**src/rtl/l2_request_arbiter.sv**
```systemverilog
// Arbitrates the L1 I-cache and D-cache onto the single L2 port (`ARB_ROUND_ROBIN_EN: alternate on ties).
// Latency: +1 cycle request path (registered capture), 0 cycles response path (combinational route).
// Backpressure: requesters hold read/write until their resp pulse; the loser simply waits in IDLE.
module l2_request_arbiter #(
    parameter int ADDR_W = 16,
    parameter int LINE_W = 128
) (
    input  logic              clk,
    input  logic              rst_n,
    input  logic [ADDR_W-1:0] icache_address,
    input  logic [LINE_W-1:0] icache_wdata,
    input  logic              icache_read,
    input  logic              icache_write,
    output logic [LINE_W-1:0] icache_rdata,
    output logic              icache_resp,
    input  logic [ADDR_W-1:0] dcache_address,
    input  logic [LINE_W-1:0] dcache_wdata,
    input  logic              dcache_read,
    input  logic              dcache_write,
    output logic [LINE_W-1:0] dcache_rdata,
    output logic              dcache_resp,
    output logic [ADDR_W-1:0] l2_address,
    output logic [LINE_W-1:0] l2_wdata,
    output logic              l2_read,
    output logic              l2_write,
    input  logic [LINE_W-1:0] l2_rdata,
    input  logic              l2_resp
);

    typedef enum logic [1:0] {
        IDLE   = 2'd0,
        BUSY_I = 2'd1,
        BUSY_D = 2'd2
    } state_t;

    state_t state;

    logic              i_pend;
    logic              d_pend;
    logic              grant_d;
    logic [ADDR_W-1:0] sel_address;
    logic [LINE_W-1:0] sel_wdata;
    logic              sel_read;
    logic              sel_write;

    assign i_pend = icache_read | icache_write;
    assign d_pend = dcache_read | dcache_write;

`ifdef ARB_ROUND_ROBIN_EN
    // Set when the most recent grant went to the I-cache; resets to I so D wins the first tie.
    logic last_i;
    assign grant_d = d_pend & (~i_pend | last_i);
`else
    assign grant_d = d_pend;
`endif

    always_comb begin
        sel_address = icache_address;
        sel_wdata   = icache_wdata;
        sel_read    = icache_read;
        sel_write   = icache_write;
        if (grant_d) begin
            sel_address = dcache_address;
            sel_wdata   = dcache_wdata;
            sel_read    = dcache_read;
            sel_write   = dcache_write;
        end
    end

    always_ff @(posedge clk or negedge rst_n) begin
        if (!rst_n) begin
            state      <= IDLE;
            l2_address <= '0;
            l2_wdata   <= '0;
            l2_read    <= 1'b0;
            l2_write   <= 1'b0;
`ifdef ARB_ROUND_ROBIN_EN
            last_i     <= 1'b1;
`endif
        end else begin
            case (state)
                IDLE: begin
                    if (i_pend | d_pend) begin
                        l2_address <= sel_address;
                        l2_wdata   <= sel_wdata;
                        // Simultaneous read and write is treated as a write.
                        l2_write   <= sel_write;
                        l2_read    <= sel_read & ~sel_write;
                        state      <= grant_d ? BUSY_D : BUSY_I;
`ifdef ARB_ROUND_ROBIN_EN
                        last_i     <= ~grant_d;
`endif
                    end
                end
                BUSY_I, BUSY_D: begin
                    if (l2_resp) begin
                        l2_read  <= 1'b0;
                        l2_write <= 1'b0;
                        state    <= IDLE;
                    end
                end
                default: state <= IDLE;
            endcase
        end
    end

    // Responses are only forwarded while a transaction is in flight, so l2_resp in IDLE is dropped.
    assign icache_resp  = (state == BUSY_I) & l2_resp;
    assign dcache_resp  = (state == BUSY_D) & l2_resp;
    assign icache_rdata = icache_resp ? l2_rdata : '0;
    assign dcache_rdata = dcache_resp ? l2_rdata : '0;

endmodule

```
**config.mk**
```make
export PLATFORM = asap7
export DESIGN_NAME = l2_request_arbiter
export DESIGN_NICKNAME = d
export VERILOG_FILES = /design/src/rtl/l2_request_arbiter.sv
export SDC_FILE = /design/constraint.sdc
export NUM_CORES = 1
export LEC_CHECK = 0
export BUFFER_PORTS_ARGS = -buffer_cell BUFx3_ASAP7_75t_R
export CORE_AREA = 1 1 27.6 27.8
export CORNER = WC
export CTS_CLUSTER_SIZE = 40
export DETAILED_ROUTE_END_ITERATION = 8
export DIE_AREA = 0 0 28.6 28.8
export GPL_TIMING_DRIVEN = 0
export RECOVER_POWER = 25
export SYNTH_ARGS = -nofsm -noshare
export SYNTH_HDL_FRONTEND = slang
export SYNTH_SLANG_ARGS = --single-unit
```
**constraint.sdc**
```tcl
# times in ps, capacitances in fF
create_clock -name clk -period 527 [get_ports clk]
set_input_delay 105.4 -clock clk [delete_from_list [all_inputs] [get_ports clk]]
set_output_delay 105.4 -clock clk [all_outputs]
set_load 10 [all_outputs]
```
After elaboration in Yosys (flattened, before gate mapping). Index checks and enable logic that the tools add are counted.

Register bits after elaboration: 148. Input bits: 423. Output and inout bits: 404. Logic and storage cells: 37.

Equal/unequal tests: 4. Muxes and demuxes: 15. Bitwise gates (word level): 7. Reduce and logical (&&, ||, !) cells: 6.

Operators with widths (count): 2-to-1 mux 128 bit (3); 2-to-1 mux 16 bit (1); 2-to-1 mux 2 bit (3); 2-to-1 mux 1 bit (5); != test 2 bit (second input constant) (2); case mux 1 bit (2 select lines) (2); case mux 2 bit (2 select lines) (1); AND reduction 2 bit (2); bitwise AND 1 bit (3); OR 1 bit (3); AND reduction 3 bit (1); == test 2 x 1 -> 1 bit (second input constant) (1); == test 2 bit (second input constant) (1); logical NOT 2 bit (1); nonzero test 2 bit (1); OR reduction 2 bit (1); inverter 1 bit (1).

Longest topological paths before layout. Gate-level depths: netlist of run 1.

Depth in word-level cells: 6. Gate-level depth with buffers: 6. Gate-level depth less buffers: 3.

Least setup slack after synthesis of run 1. Ideal clock, no wire load.

Path type: register -> output. From: reg state[1]. To: out dcache_rdata[118]. Arrival: 389.6 ps. Required time: 421.6 ps. Slack: 32.0 ps. Cell stages (with the launch flop): 6. Path buffers: 2. Cell sequence: DFFASRHQNx1 INVx1 AND3x1 BUFx2 BUFx2 AND2x2.

Word-level cells in the longest chain between the ends: 3.

Ends and longest elaborated chain: from (decl) (line 36) `state_t state;`; from (signal assigned) (line 89) `state <= grant_d ? BUSY_D : BUSY_I;`; == test 2 bit (line 109) `assign dcache_resp = (state == BUSY_D) & l2_resp;`; bitwise AND 1 bit (line 109); via dcache_resp (line 21) `output logic dcache_resp,`; 2-to-1 mux 128 bit (line 111) `assign dcache_rdata = dcache_resp ? l2_rdata : '0;`; to (decl) (line 20) `output logic [LINE_W-1:0] dcache_rdata,`.

The timed path passes the listed nets, and every way through them passes these cells.

Worst setup path in the final report of run 1.
From: reg state[1]. To: out dcache_rdata[65].

Word-level cells in the longest chain between the ends: 3.

Ends and longest elaborated chain (line): == test 2 bit (109); bitwise AND 1 bit (109); 2-to-1 mux 128 bit (111).

Every way passes these cells.

==> results of run 1 <==
-- layout by cell type, fill, tap and decap left out, types with 4 or more instances in the layout --
cell,netlist,routed
AND2x2,258,168
AND2x4,0,90
AO21x1,146,146
BUFx12f,0,112
BUFx16f,0,16
BUFx2,99,78
BUFx3,19,620
BUFx4f,0,8
BUFx6f,6,151
CKINVDCx6p67,0,4
DFFASRHQNx1,148,148
INVx1,150,150
OA21x2,289,289
OR3x1,144,144
TIEHIx1,1,148
-- power groups by stage --
stage	sequential, uW	clock, uW	combinational, uW
2_1_floorplan	419	0	805
3_3_place_gp	424	0	1110
3_5_place_dp	423	0	1110
4_1_cts	417	336	1170
5_1_grt	421	346	1220
6_report	417	330	1180
-- cell families after synthesis --
logic type,share of synthesized area [%]
compound gates,28.4
simple gates,23.7
buf+inv,10.8
flops,37.0
xor+xnor,0.106
other cells,0.0289
-- area by class of cell --
| type | count | area share, % |
|---|---|---|
| buffer | 124 | 4.76 |
| tap | 246 | 2.55 |
| clock buffer | 18 | 1.96 |
| tie | 148 | 2.30 |
| inverter | 150 | 2.33 |
| sequential | 148 | 19.9 |
| multi-input combinational | 850 | 30.0 |
| timing repair buffer | 845 | 35.1 |
| clock inverter | 14 | 1.09 |
-- through the flow --
step                      TNS (ps)  hold WS [ps]  util (%)  setup slack, ps  area, sq um
after floorplan                  0          77.2         -             32.0          158
after global placement       -42.3           108      33.8            -8.39          237
after detailed placement      -175           110      33.9            -13.0          238
after CTS                    -6716          9.56      37.7            -34.4          265
after global routing         -9902          33.8      40.1            -50.5          282
final                        -4735          37.4      40.1            -31.3          282
-- flip-flops by register name, indices dropped and copies added (netlist names) --
signal / count
l2_wdata: 128
l2_address: 16
state: 2
l2_read: 1
l2_write: 1
-- routing by layer --
metal	vias up	wire, um	global-route usage, %
M7	-	0	0
M2	8851	2430	18.8
M1	6023	-	-
M5	4	1060	9.28
M6	0	0	0
M4	479	1060	6.65
M3	1444	3570	19.8
-- how the worst min path moves through the flow --
| stage | to | depth (start not counted) | slack, ps | from |
|---|---|---|---|---|
| global placement | l2_read | 2 | 108 | l2_read |
| detailed placement | l2_read | 2 | 110 | l2_read |
| global route | l2_read | 3 | 34 | icache_write |
| CTS | l2_wdata[107] | 2 | 10 | rst_n |
| finish | l2_read | 3 | 37 | icache_write |
| floorplan | l2_address[0] | 0 | 77 | rst_n |
-- what timing repair did --
action / CTS / global route
endpoints found under the hold margin: 37 / 0
gates cloned: 3 / 6
setup buffers: 5 / 2
gates resized for setup: 544 / 207
endpoints found under the setup margin: 258 / 258
pin swaps: 1 / 10
hold buffers: 1 / 0
-- worst min-delay path, cell delays in order --
cell	delay, ps
BUFx3	21
AO21x1	34
OAI21x1	16
==> flow_summary.json, run 1 <==
{
  "ys.flop_type": "DFFASRHQNx1",
  "drv_cap": 0,
  "critPathMaxFanout": 10,
  "finalWirelength_um": 8120,
  "synthesis.area_sq_um": 151,
  "rsz0062_at_grt": "true",
  "synth_area_per_cell_sq_um": 0.119,
  "grt_first_pass_wirelength_um": 10700,
  "synth_common_cells": "OA21x2, AND2x2, INVx1, DFFASRHQNx1, AO21x1",
  "reg2reg_depth": 7,
  "rr_startpoint": "state[0]",
  "multi_input_area_sq_um": 84.5,
  "top_level_ports": 827,
  "die_h_um": 28.8,
  "slowest_stage": "DFFASRHQNx1",
  "crit_required_ps": 422,
  "setup-violations-final": 247,
  "fin_cells": 2543,
  "port_buffers": 826,
  "layout.nets": 2707,
  "slew_headroom_pct": -50.4,
  "dieArea_sq_um": 824,
  "yosysSeqAreaShare_pct": 37.0,
  "remaining_drc_errors": 0,
  "r2r-end": "l2_wdata[72]",
  "ys_types": 20,
  "dp_cells": 2494,
  "initial_core_util_pct": 21.5,
  "drive_above_1_share_pct": 67.7,
  "fmax_ghz": 1.79,
  "synthArstFlopShare_pct": 100,
  "critPathArrivalTime_ps": 453,
  "final_max_slew_viol_count": 113,
  "drtIter0Drc": 310,
  "crit_end": "dcache_rdata[65]",
  "drt-pass1-iter-count": 4,
  "p_per_area_nw_per_um2": 6860,
  "yosysWarnings": 1,
  "tightestPinTransition_ps": 481,
  "status": "finished with violations",
  "first_global_vias": 15800,
  "ant_nets": 0,
  "yosysMostFrequentCell": "OA21x2",
  "fillers": 3081,
  "p_comb_share_pct": 61.3,
  "switching_share_pct": 46.0,
  "synth_top_area_share_pct": 37.0,
  "clock_latency_ps": 117,
  "critical_path_depth": 6,
  "critPathLaunchType": "flip-flop",
  "path_cells": "INVx1, AND3x4, BUFx12f, BUFx6f, AND2x2, BUFx6f",
  "cts_tree": "done",
  "peakVddDrop_mv": 2.16,
  "clkPwrFrac_pct": 17.1,
  "drt-wirelength-per-cell_um": 3.19,
  "row_count": 98,
  "register_area_sq_um": 56.1,
  "core_sq_um": 703,
  "crit_start": "state[1]",
  "antenna_cells": 0,
  "fin_crit_ps": 558,
  "synthCells": 1273,
  "clk_pin_slew_ps": 20,
  "h-tree-depth": 4,
  "period_share_pct": 106,
  "violations": "slew limit, setup timing",
  "routed-via-count": 16800,
  "path_delay_family": "buffers and inverters",
  "cts_buffers": 17,
  "place.detailed.hpwl_um": 6480,
  "grt_remaining_overflow": 0,
  "vias_per_cell": 6.61,
  "p_sw_uw": 889,
  "r2r_setup_slack_ps": 75,
  "gp_congestion": 0.629,
  "max_stage_delay_ps": 103,
  "area_growth_syn_to_layout_pct": 86.0,
  "clock-sinks": 148,
  "cts_buffer_depth": 2,
  "finClkSkew_ps": 8.24,
  "grt_max_degree": 68,
  "cellLeakagePower_uw": 5.17,
  "power_frac_seq_pct": 21.6,
  "cp_common_cell": "BUFx6f",
  "clockRootBuffer": "BUFx8",
  "die_w_um": 28.6,
  "synth_area_leaders": "DFFASRHQNx1, OA21x2, AND2x2, AO21x1, OR3x1",
  "hold_viol_final": 0,
  "endpoint_kind": "primary output",
  "grt_use_total_pct": 10.9,
  "hp-class": "primary input to flip-flop",
  "critical_path_class": "flip-flop to primary output",
  "intPower_uw": 1040,
  "ys_ff_latch": 148,
  "yosys.area.top_type": "DFFASRHQNx1",
  "layout_setup_ws_ps": -31.3,
  "path_buf_inv": 4,
  "p_total_uw": 1930
}
Note: power is estimated with default switching activity, not from simulation.
==> inputs of run 2 (changes only) <==
--- a/config.mk
+++ b/config.mk
@@ -6,12 +6,15 @@
 export NUM_CORES = 1
 export LEC_CHECK = 0
 export BUFFER_PORTS_ARGS = -buffer_cell BUFx3_ASAP7_75t_R
-export CORE_AREA = 1 1 27.6 27.8
+export CELL_PAD_IN_SITES_DETAIL_PLACEMENT = 1
+export CELL_PAD_IN_SITES_GLOBAL_PLACEMENT = 1
+export CORE_AREA = 1 1 27.5 27.7
 export CORNER = WC
 export CTS_CLUSTER_SIZE = 40
 export DETAILED_ROUTE_END_ITERATION = 8
-export DIE_AREA = 0 0 28.6 28.8
+export DIE_AREA = 0 0 28.5 28.7
 export GPL_TIMING_DRIVEN = 0
+export PLACE_DENSITY_LB_ADDON = 0.1
 export RECOVER_POWER = 25
 export SYNTH_ARGS = -nofsm -noshare
 export SYNTH_HDL_FRONTEND = slang
==> run 2 against run 1 <==
Effect of this change:
- the flow still finishes with violations (slew limit, setup timing)
- global-route usage is 0.84 points higher
- cell count stayed put
- wire length up 6.4%
- total power decreased by 0.37%
- largest power group unchanged
- count of clock-buffer cells in the layout is 5 higher
==> flow_summary.json, run 2 (synthesis results as in run 1) <==
{
  "status": "finished with violations",
  "violations": "slew limit, setup timing",
  "cts_tree": "done",
  "first_global_vias": 16100,
  "grt_max_degree": 58,
  "clk_pin_slew_ps": 19,
  "period_share_pct": 106,
  "clockRootBuffer": "BUFx8",
  "remaining_drc_errors": 0,
  "cellLeakagePower_uw": 5.31,
  "place.detailed.hpwl_um": 6880,
  "clock_latency_ps": 114,
  "layout.nets": 2707,
  "drtIter0Drc": 249,
  "drive_above_1_share_pct": 67.7,
  "fin_crit_ps": 557,
  "cts_buffer_depth": 2,
  "drv_cap": 0,
  "rsz0062_at_grt": "true",
  "slew_headroom_pct": -16.8,
  "endpoint_kind": "primary output",
  "finClkSkew_ps": 7.78,
  "final_cell_mix": "BUFx3, OA21x2, AND2x2",
  "area_growth_syn_to_layout_pct": 86.4,
  "finalWirelength_um": 8640,
  "initial_core_util_pct": 21.6,
  "critPathLaunchType": "flip-flop",
  "setup-violations-final": 253,
  "largest_reg_flops": 128,
  "hp-class": "primary input to flip-flop",
  "fmax_ghz": 1.80,
  "tightestPinTransition_ps": 374,
  "wl_m3_um": 3930,
  "grt_use_total_pct": 11.7,
  "final_max_slew_viol_count": 95,
  "vias_per_cell": 6.47,
  "h-tree-depth": 4,
  "grt_remaining_overflow": 0,
  "ant_nets": 0,
  "tns_ps": -4677,
  "hold_viol_final": 0,
  "drt-wirelength-per-cell_um": 3.40,
  "routed-via-count": 16500,
  "antenna_cells": 0,
  "die_w_um": 28.5,
  "gp_congestion": 0.611,
  "row_count": 98,
  "top_regs": "l2_wdata x128, l2_address x16, state x2",
  "top_level_ports": 827,
  "critPathMaxFanout": 10,
  "fillers": 4365,
  "die_h_um": 28.7,
  "dieArea_sq_um": 818,
  "critical_path_class": "flip-flop to primary output",
  "largest_register": "l2_wdata",
  "critPathArrivalTime_ps": 451,
  "final_cell_area_sq_um": 282,
  "m2Wirelength_um": 2650,
  "wl_m4_um": 964,
  "final_common_cell": "BUFx3",
  "peakVddDrop_mv": 2.36,
  "crit_required_ps": 422,
  "p_per_area_nw_per_um2": 6820,
  "grt_first_pass_wirelength_um": 11300,
  "cts_buffers": 17,
  "port_buffers": 826,
  "drt-pass1-iter-count": 5,
  "core_sq_um": 700,
  "clock-sinks": 148,
  "post_dp_cell_area_sq_um": 238,
  "layout_setup_ws_ps": -29.7
}
==> run 2: worst max-delay path, stage by stage, from the launching register on <==
cell and delay [ps]:
DFFASRHQNx1 93, BUFx3 38, AND3x4 49, BUFx12f 43, BUFx12f 34, AND2x2 33
BUFx6f 35
==> run 2: repair_timing <==
action | CTS | global route
cloned | 6 | 4
hold buffers | 1 | 0
pin swaps | 1 | 2
resized for setup | 512 | 272
setup buffers | 4 | 2
endpoints found under the hold margin | 16 | 0
endpoints found under the setup margin | 258 | 254
==> run 2: path summary, 6_finish.rpt <==
check	startpoint	to	slack [ps]	depth (start not counted)
setup / recovery	state[1]	icache_rdata[74]	-30	6
hold / removal	icache_write	l2_read	37	3
setup reg to reg	state[0]	l2_wdata[11]	80	7
hold reg to reg	l2_read	l2_read	109	2
max in group asynchronous	rst_n	l2_wdata[83]	15	4
min in group asynchronous	rst_n	l2_wdata[2]	77	2
==> run 2: cell type report <==
class | count | area [sq um] | area share, %
clock inverters | 9 | 0.831 | 0.294
clock buffers | 23 | 6.21 | 2.20
plain buffers | 124 | 13.9 | 4.92
well taps | 246 | 7.17 | 2.54
repair buffers | 845 | 100 | 35.5
tie cells | 148 | 6.47 | 2.29
flip-flops and latches | 148 | 56.1 | 19.9
inverters | 150 | 6.56 | 2.32
multi-input cells | 850 | 84.8 | 30.0
==> run 2: metrics by stage <==
| stage | instances | worst slack [ps] | total power (uW) | utilization (%) | hold slack [ps] |
|---|---|---|---|---|---|
| 2_1_floorplan | 1420 | 32.0 | 1220 | - | 77.2 |
| 3_3_place_gp | 2492 | -6.64 | 1550 | 33.9 | 107 |
| 3_5_place_dp | 2494 | -10.2 | 1550 | 34.0 | 109 |
| 4_1_cts | 2537 | -41.7 | 1900 | 38.3 | 12.5 |
| 5_1_grt | 2543 | -46.0 | 1990 | 40.3 | 34.2 |
| 6_report | 2543 | -29.7 | 1920 | 40.3 | 37.0 |
==> run 2: power by group <==
part	switching [uW]	total, uW	internal [uW]
clock	122	324	202
combinational	727	1180	453
sequential	25.1	417	391
==> run 2: routing by layer <==
metal	part of all wire (%)	vias up	track usage, %
M4	11	547	6.77
M5	13	14	9.12
M3	45	1111	22.5
M6	0.035	2	0
M1	-	6023	-
M2	31	8754	20.0
M7	0.023	-	0
==> inputs of run 3 (changes only) <==
--- a/config.mk
+++ b/config.mk
@@ -14,6 +14,7 @@
 export DETAILED_ROUTE_END_ITERATION = 8
 export DIE_AREA = 0 0 28.5 28.7
 export GPL_TIMING_DRIVEN = 0
+export MAX_ROUTING_LAYER = M5
 export PLACE_DENSITY_LB_ADDON = 0.1
 export RECOVER_POWER = 25
 export SYNTH_ARGS = -nofsm -noshare
==> run 3 against run 2 <==
Effect of this change:
- the flow still finishes with violations (slew limit, setup timing)
- die area unchanged
- worst hold slack worse by 0.22 ps
- first-iteration DRC count fell by 8.8%
- register-to-register slack is essentially flat
- cell area is essentially flat
- clock skew increased by 0.44 ps
- worst setup slack better by 0.26 ps
- clock power about the same
- flip-flop and latch count stayed put
- critical path type unchanged
==> flow_summary.json, run 3 (synthesis results as in run 1) <==
{
  "final_max_slew_viol_count": 95,
  "finClkSkew_ps": 8.22,
  "core_sq_um": 700,
  "fillers": 4374,
  "final_common_cell": "BUFx3",
  "endpoint_kind": "primary output",
  "layout_setup_ws_ps": -29.4,
  "clockRootBuffer": "BUFx8",
  "rr_startpoint": "state[0]",
  "antenna_cells": 0,
  "peakVddDrop_mv": 2.36,
  "drtIter0Drc": 227,
  "row_count": 98,
  "routed-via-count": 16400,
  "layout.nets": 2710,
  "port_buffers": 826,
  "clock-sinks": 148,
  "critPathMaxFanout": 10,
  "h-tree-depth": 4,
  "status": "finished with violations",
  "ant_nets": 0,
  "cts_buffer_depth": 2,
  "cts_buffers": 17,
  "critical_path_class": "flip-flop to primary output",
  "gp_congestion": 0.685,
  "area_growth_syn_to_layout_pct": 86.6,
  "final_cell_area_sq_um": 283,
  "fmax_ghz": 1.80,
  "drv_cap": 0,
  "r2r-end": "l2_wdata[52]",
  "grt_first_pass_wirelength_um": 11300,
  "remaining_drc_errors": 0,
  "crit_end": "dcache_rdata[56]",
  "largest_register": "l2_wdata",
  "reg2reg_depth": 7,
  "drt-pass1-iter-count": 4,
  "fin_crit_ps": 556,
  "die_w_um": 28.5,
  "grt_max_degree": 58,
  "cts_tree": "done",
  "slew_headroom_pct": -16.1,
  "place.detailed.hpwl_um": 6880,
  "critPathLaunchType": "flip-flop",
  "hold_viol_final": 0,
  "setup-violations-final": 244,
  "dieArea_sq_um": 818,
  "grt_remaining_overflow": 0,
  "hp-class": "primary input to flip-flop",
  "fin_util_pct": 40.4,
  "clock_latency_ps": 114,
  "p_per_area_nw_per_um2": 6840,
  "clk_pin_slew_ps": 19,
  "top_regs": "l2_wdata x128, l2_address x16, state x2",
  "p_total_uw": 1930,
  "crit_start": "state[0]",
  "critPathArrivalTime_ps": 451,
  "hold_depth": 3,
  "register_area_sq_um": 56.1,
  "drive_above_1_share_pct": 67.7,
  "crit_required_ps": 422,
  "initial_core_util_pct": 21.6,
  "pre_cts_ws_ps": -10.3,
  "multi_input_area_sq_um": 84.9,
  "post_dp_cell_area_sq_um": 238,
  "tightestPinTransition_ps": 371,
  "drt-wirelength-per-cell_um": 3.38,
  "largest_reg_flops": 128,
  "die_h_um": 28.7,
  "whs_ps": 36.8,
  "m2Wirelength_um": 2760,
  "top_level_ports": 827,
  "r2r_setup_slack_ps": 80,
  "vias_per_cell": 6.46,
  "violations": "slew limit, setup timing",
  "wl_m4_um": 854,
  "rsz0062_at_grt": "true",
  "finalWirelength_um": 8610,
  "final_cell_mix": "BUFx3, OA21x2, AND2x2",
  "period_share_pct": 106,
  "first_global_vias": 16000,
  "grt_use_total_pct": 15.2,
  "wl_m3_um": 3990,
  "cellLeakagePower_uw": 5.27
}
## run 3: changes by cell type in the layout (fill, tap and decap cells not counted), sizes merged
cell  delta
BUF      +3
## run 3: metrics by stage
step | instances | TNS [ps]
5_1_grt | 2546 | -10159
2_1_floorplan | 1420 | 0
3_3_place_gp | 2492 | -52.3
6_report | 2546 | -4622
3_5_place_dp | 2494 | -187
4_1_cts | 2535 | -7522
## run 3: cell type report
class	instances	share of cell area, %
inverters	150	2.32
flip-flops and latches	148	19.9
multi-input cells	850	30.0
clock buffers	23	2.20
plain buffers	124	4.96
repair buffers	848	35.5
clock inverters	9	0.294
tie cells	148	2.29
well taps	246	2.54
## run 3: repair_timing
item                                   in CTS  in global routing
pin swaps                                   1                  1
cloned                                      5                  9
endpoints found under the hold margin      18                  0
setup buffers                               3                  2
hold buffers                                1                  0
setup endpoints to repair                 258                254
resized for setup                         445                330
## run 3: where the power goes
group / leakage (uW) / switching (uW) / internal (uW)
Combinational: 4.73 / 729 / 460
Sequential: 0.397 / 25.1 / 391
Clock: 0.147 / 120 / 202
Total: 5.27 / 875 / 1050
## run 3: worst min-delay path by stage
stage	from	to	slack, ps
floorplan	rst_n	l2_address[0]	77
global placement	l2_read	l2_read	107
detailed placement	l2_read	l2_read	109
CTS	rst_n	l2_wdata[2]	12
global route	icache_write	l2_read	34
finish	icache_write	l2_read	37
## run 3: critical path, stage by stage, from the launching register on
cell and delay [ps]:
DFFASRHQNx1 94, BUFx3 38, AND3x4 52, BUFx12f 38, BUFx6f 33, AND2x2 36, BUFx6f 35
## run 3: layer usage
| metal | share of wire, % | vias to the layer above | track usage, % |
|---|---|---|---|
| M3 | 46 | 1167 | 22.4 |
| M2 | 32 | 8713 | 20.9 |
| M5 | 12 | 0 | 9.11 |
| M6 | 0 | 0 | - |
| M4 | 9.9 | 529 | 5.71 |
| M7 | 0 | - | - |
| M1 | - | 6029 | - |
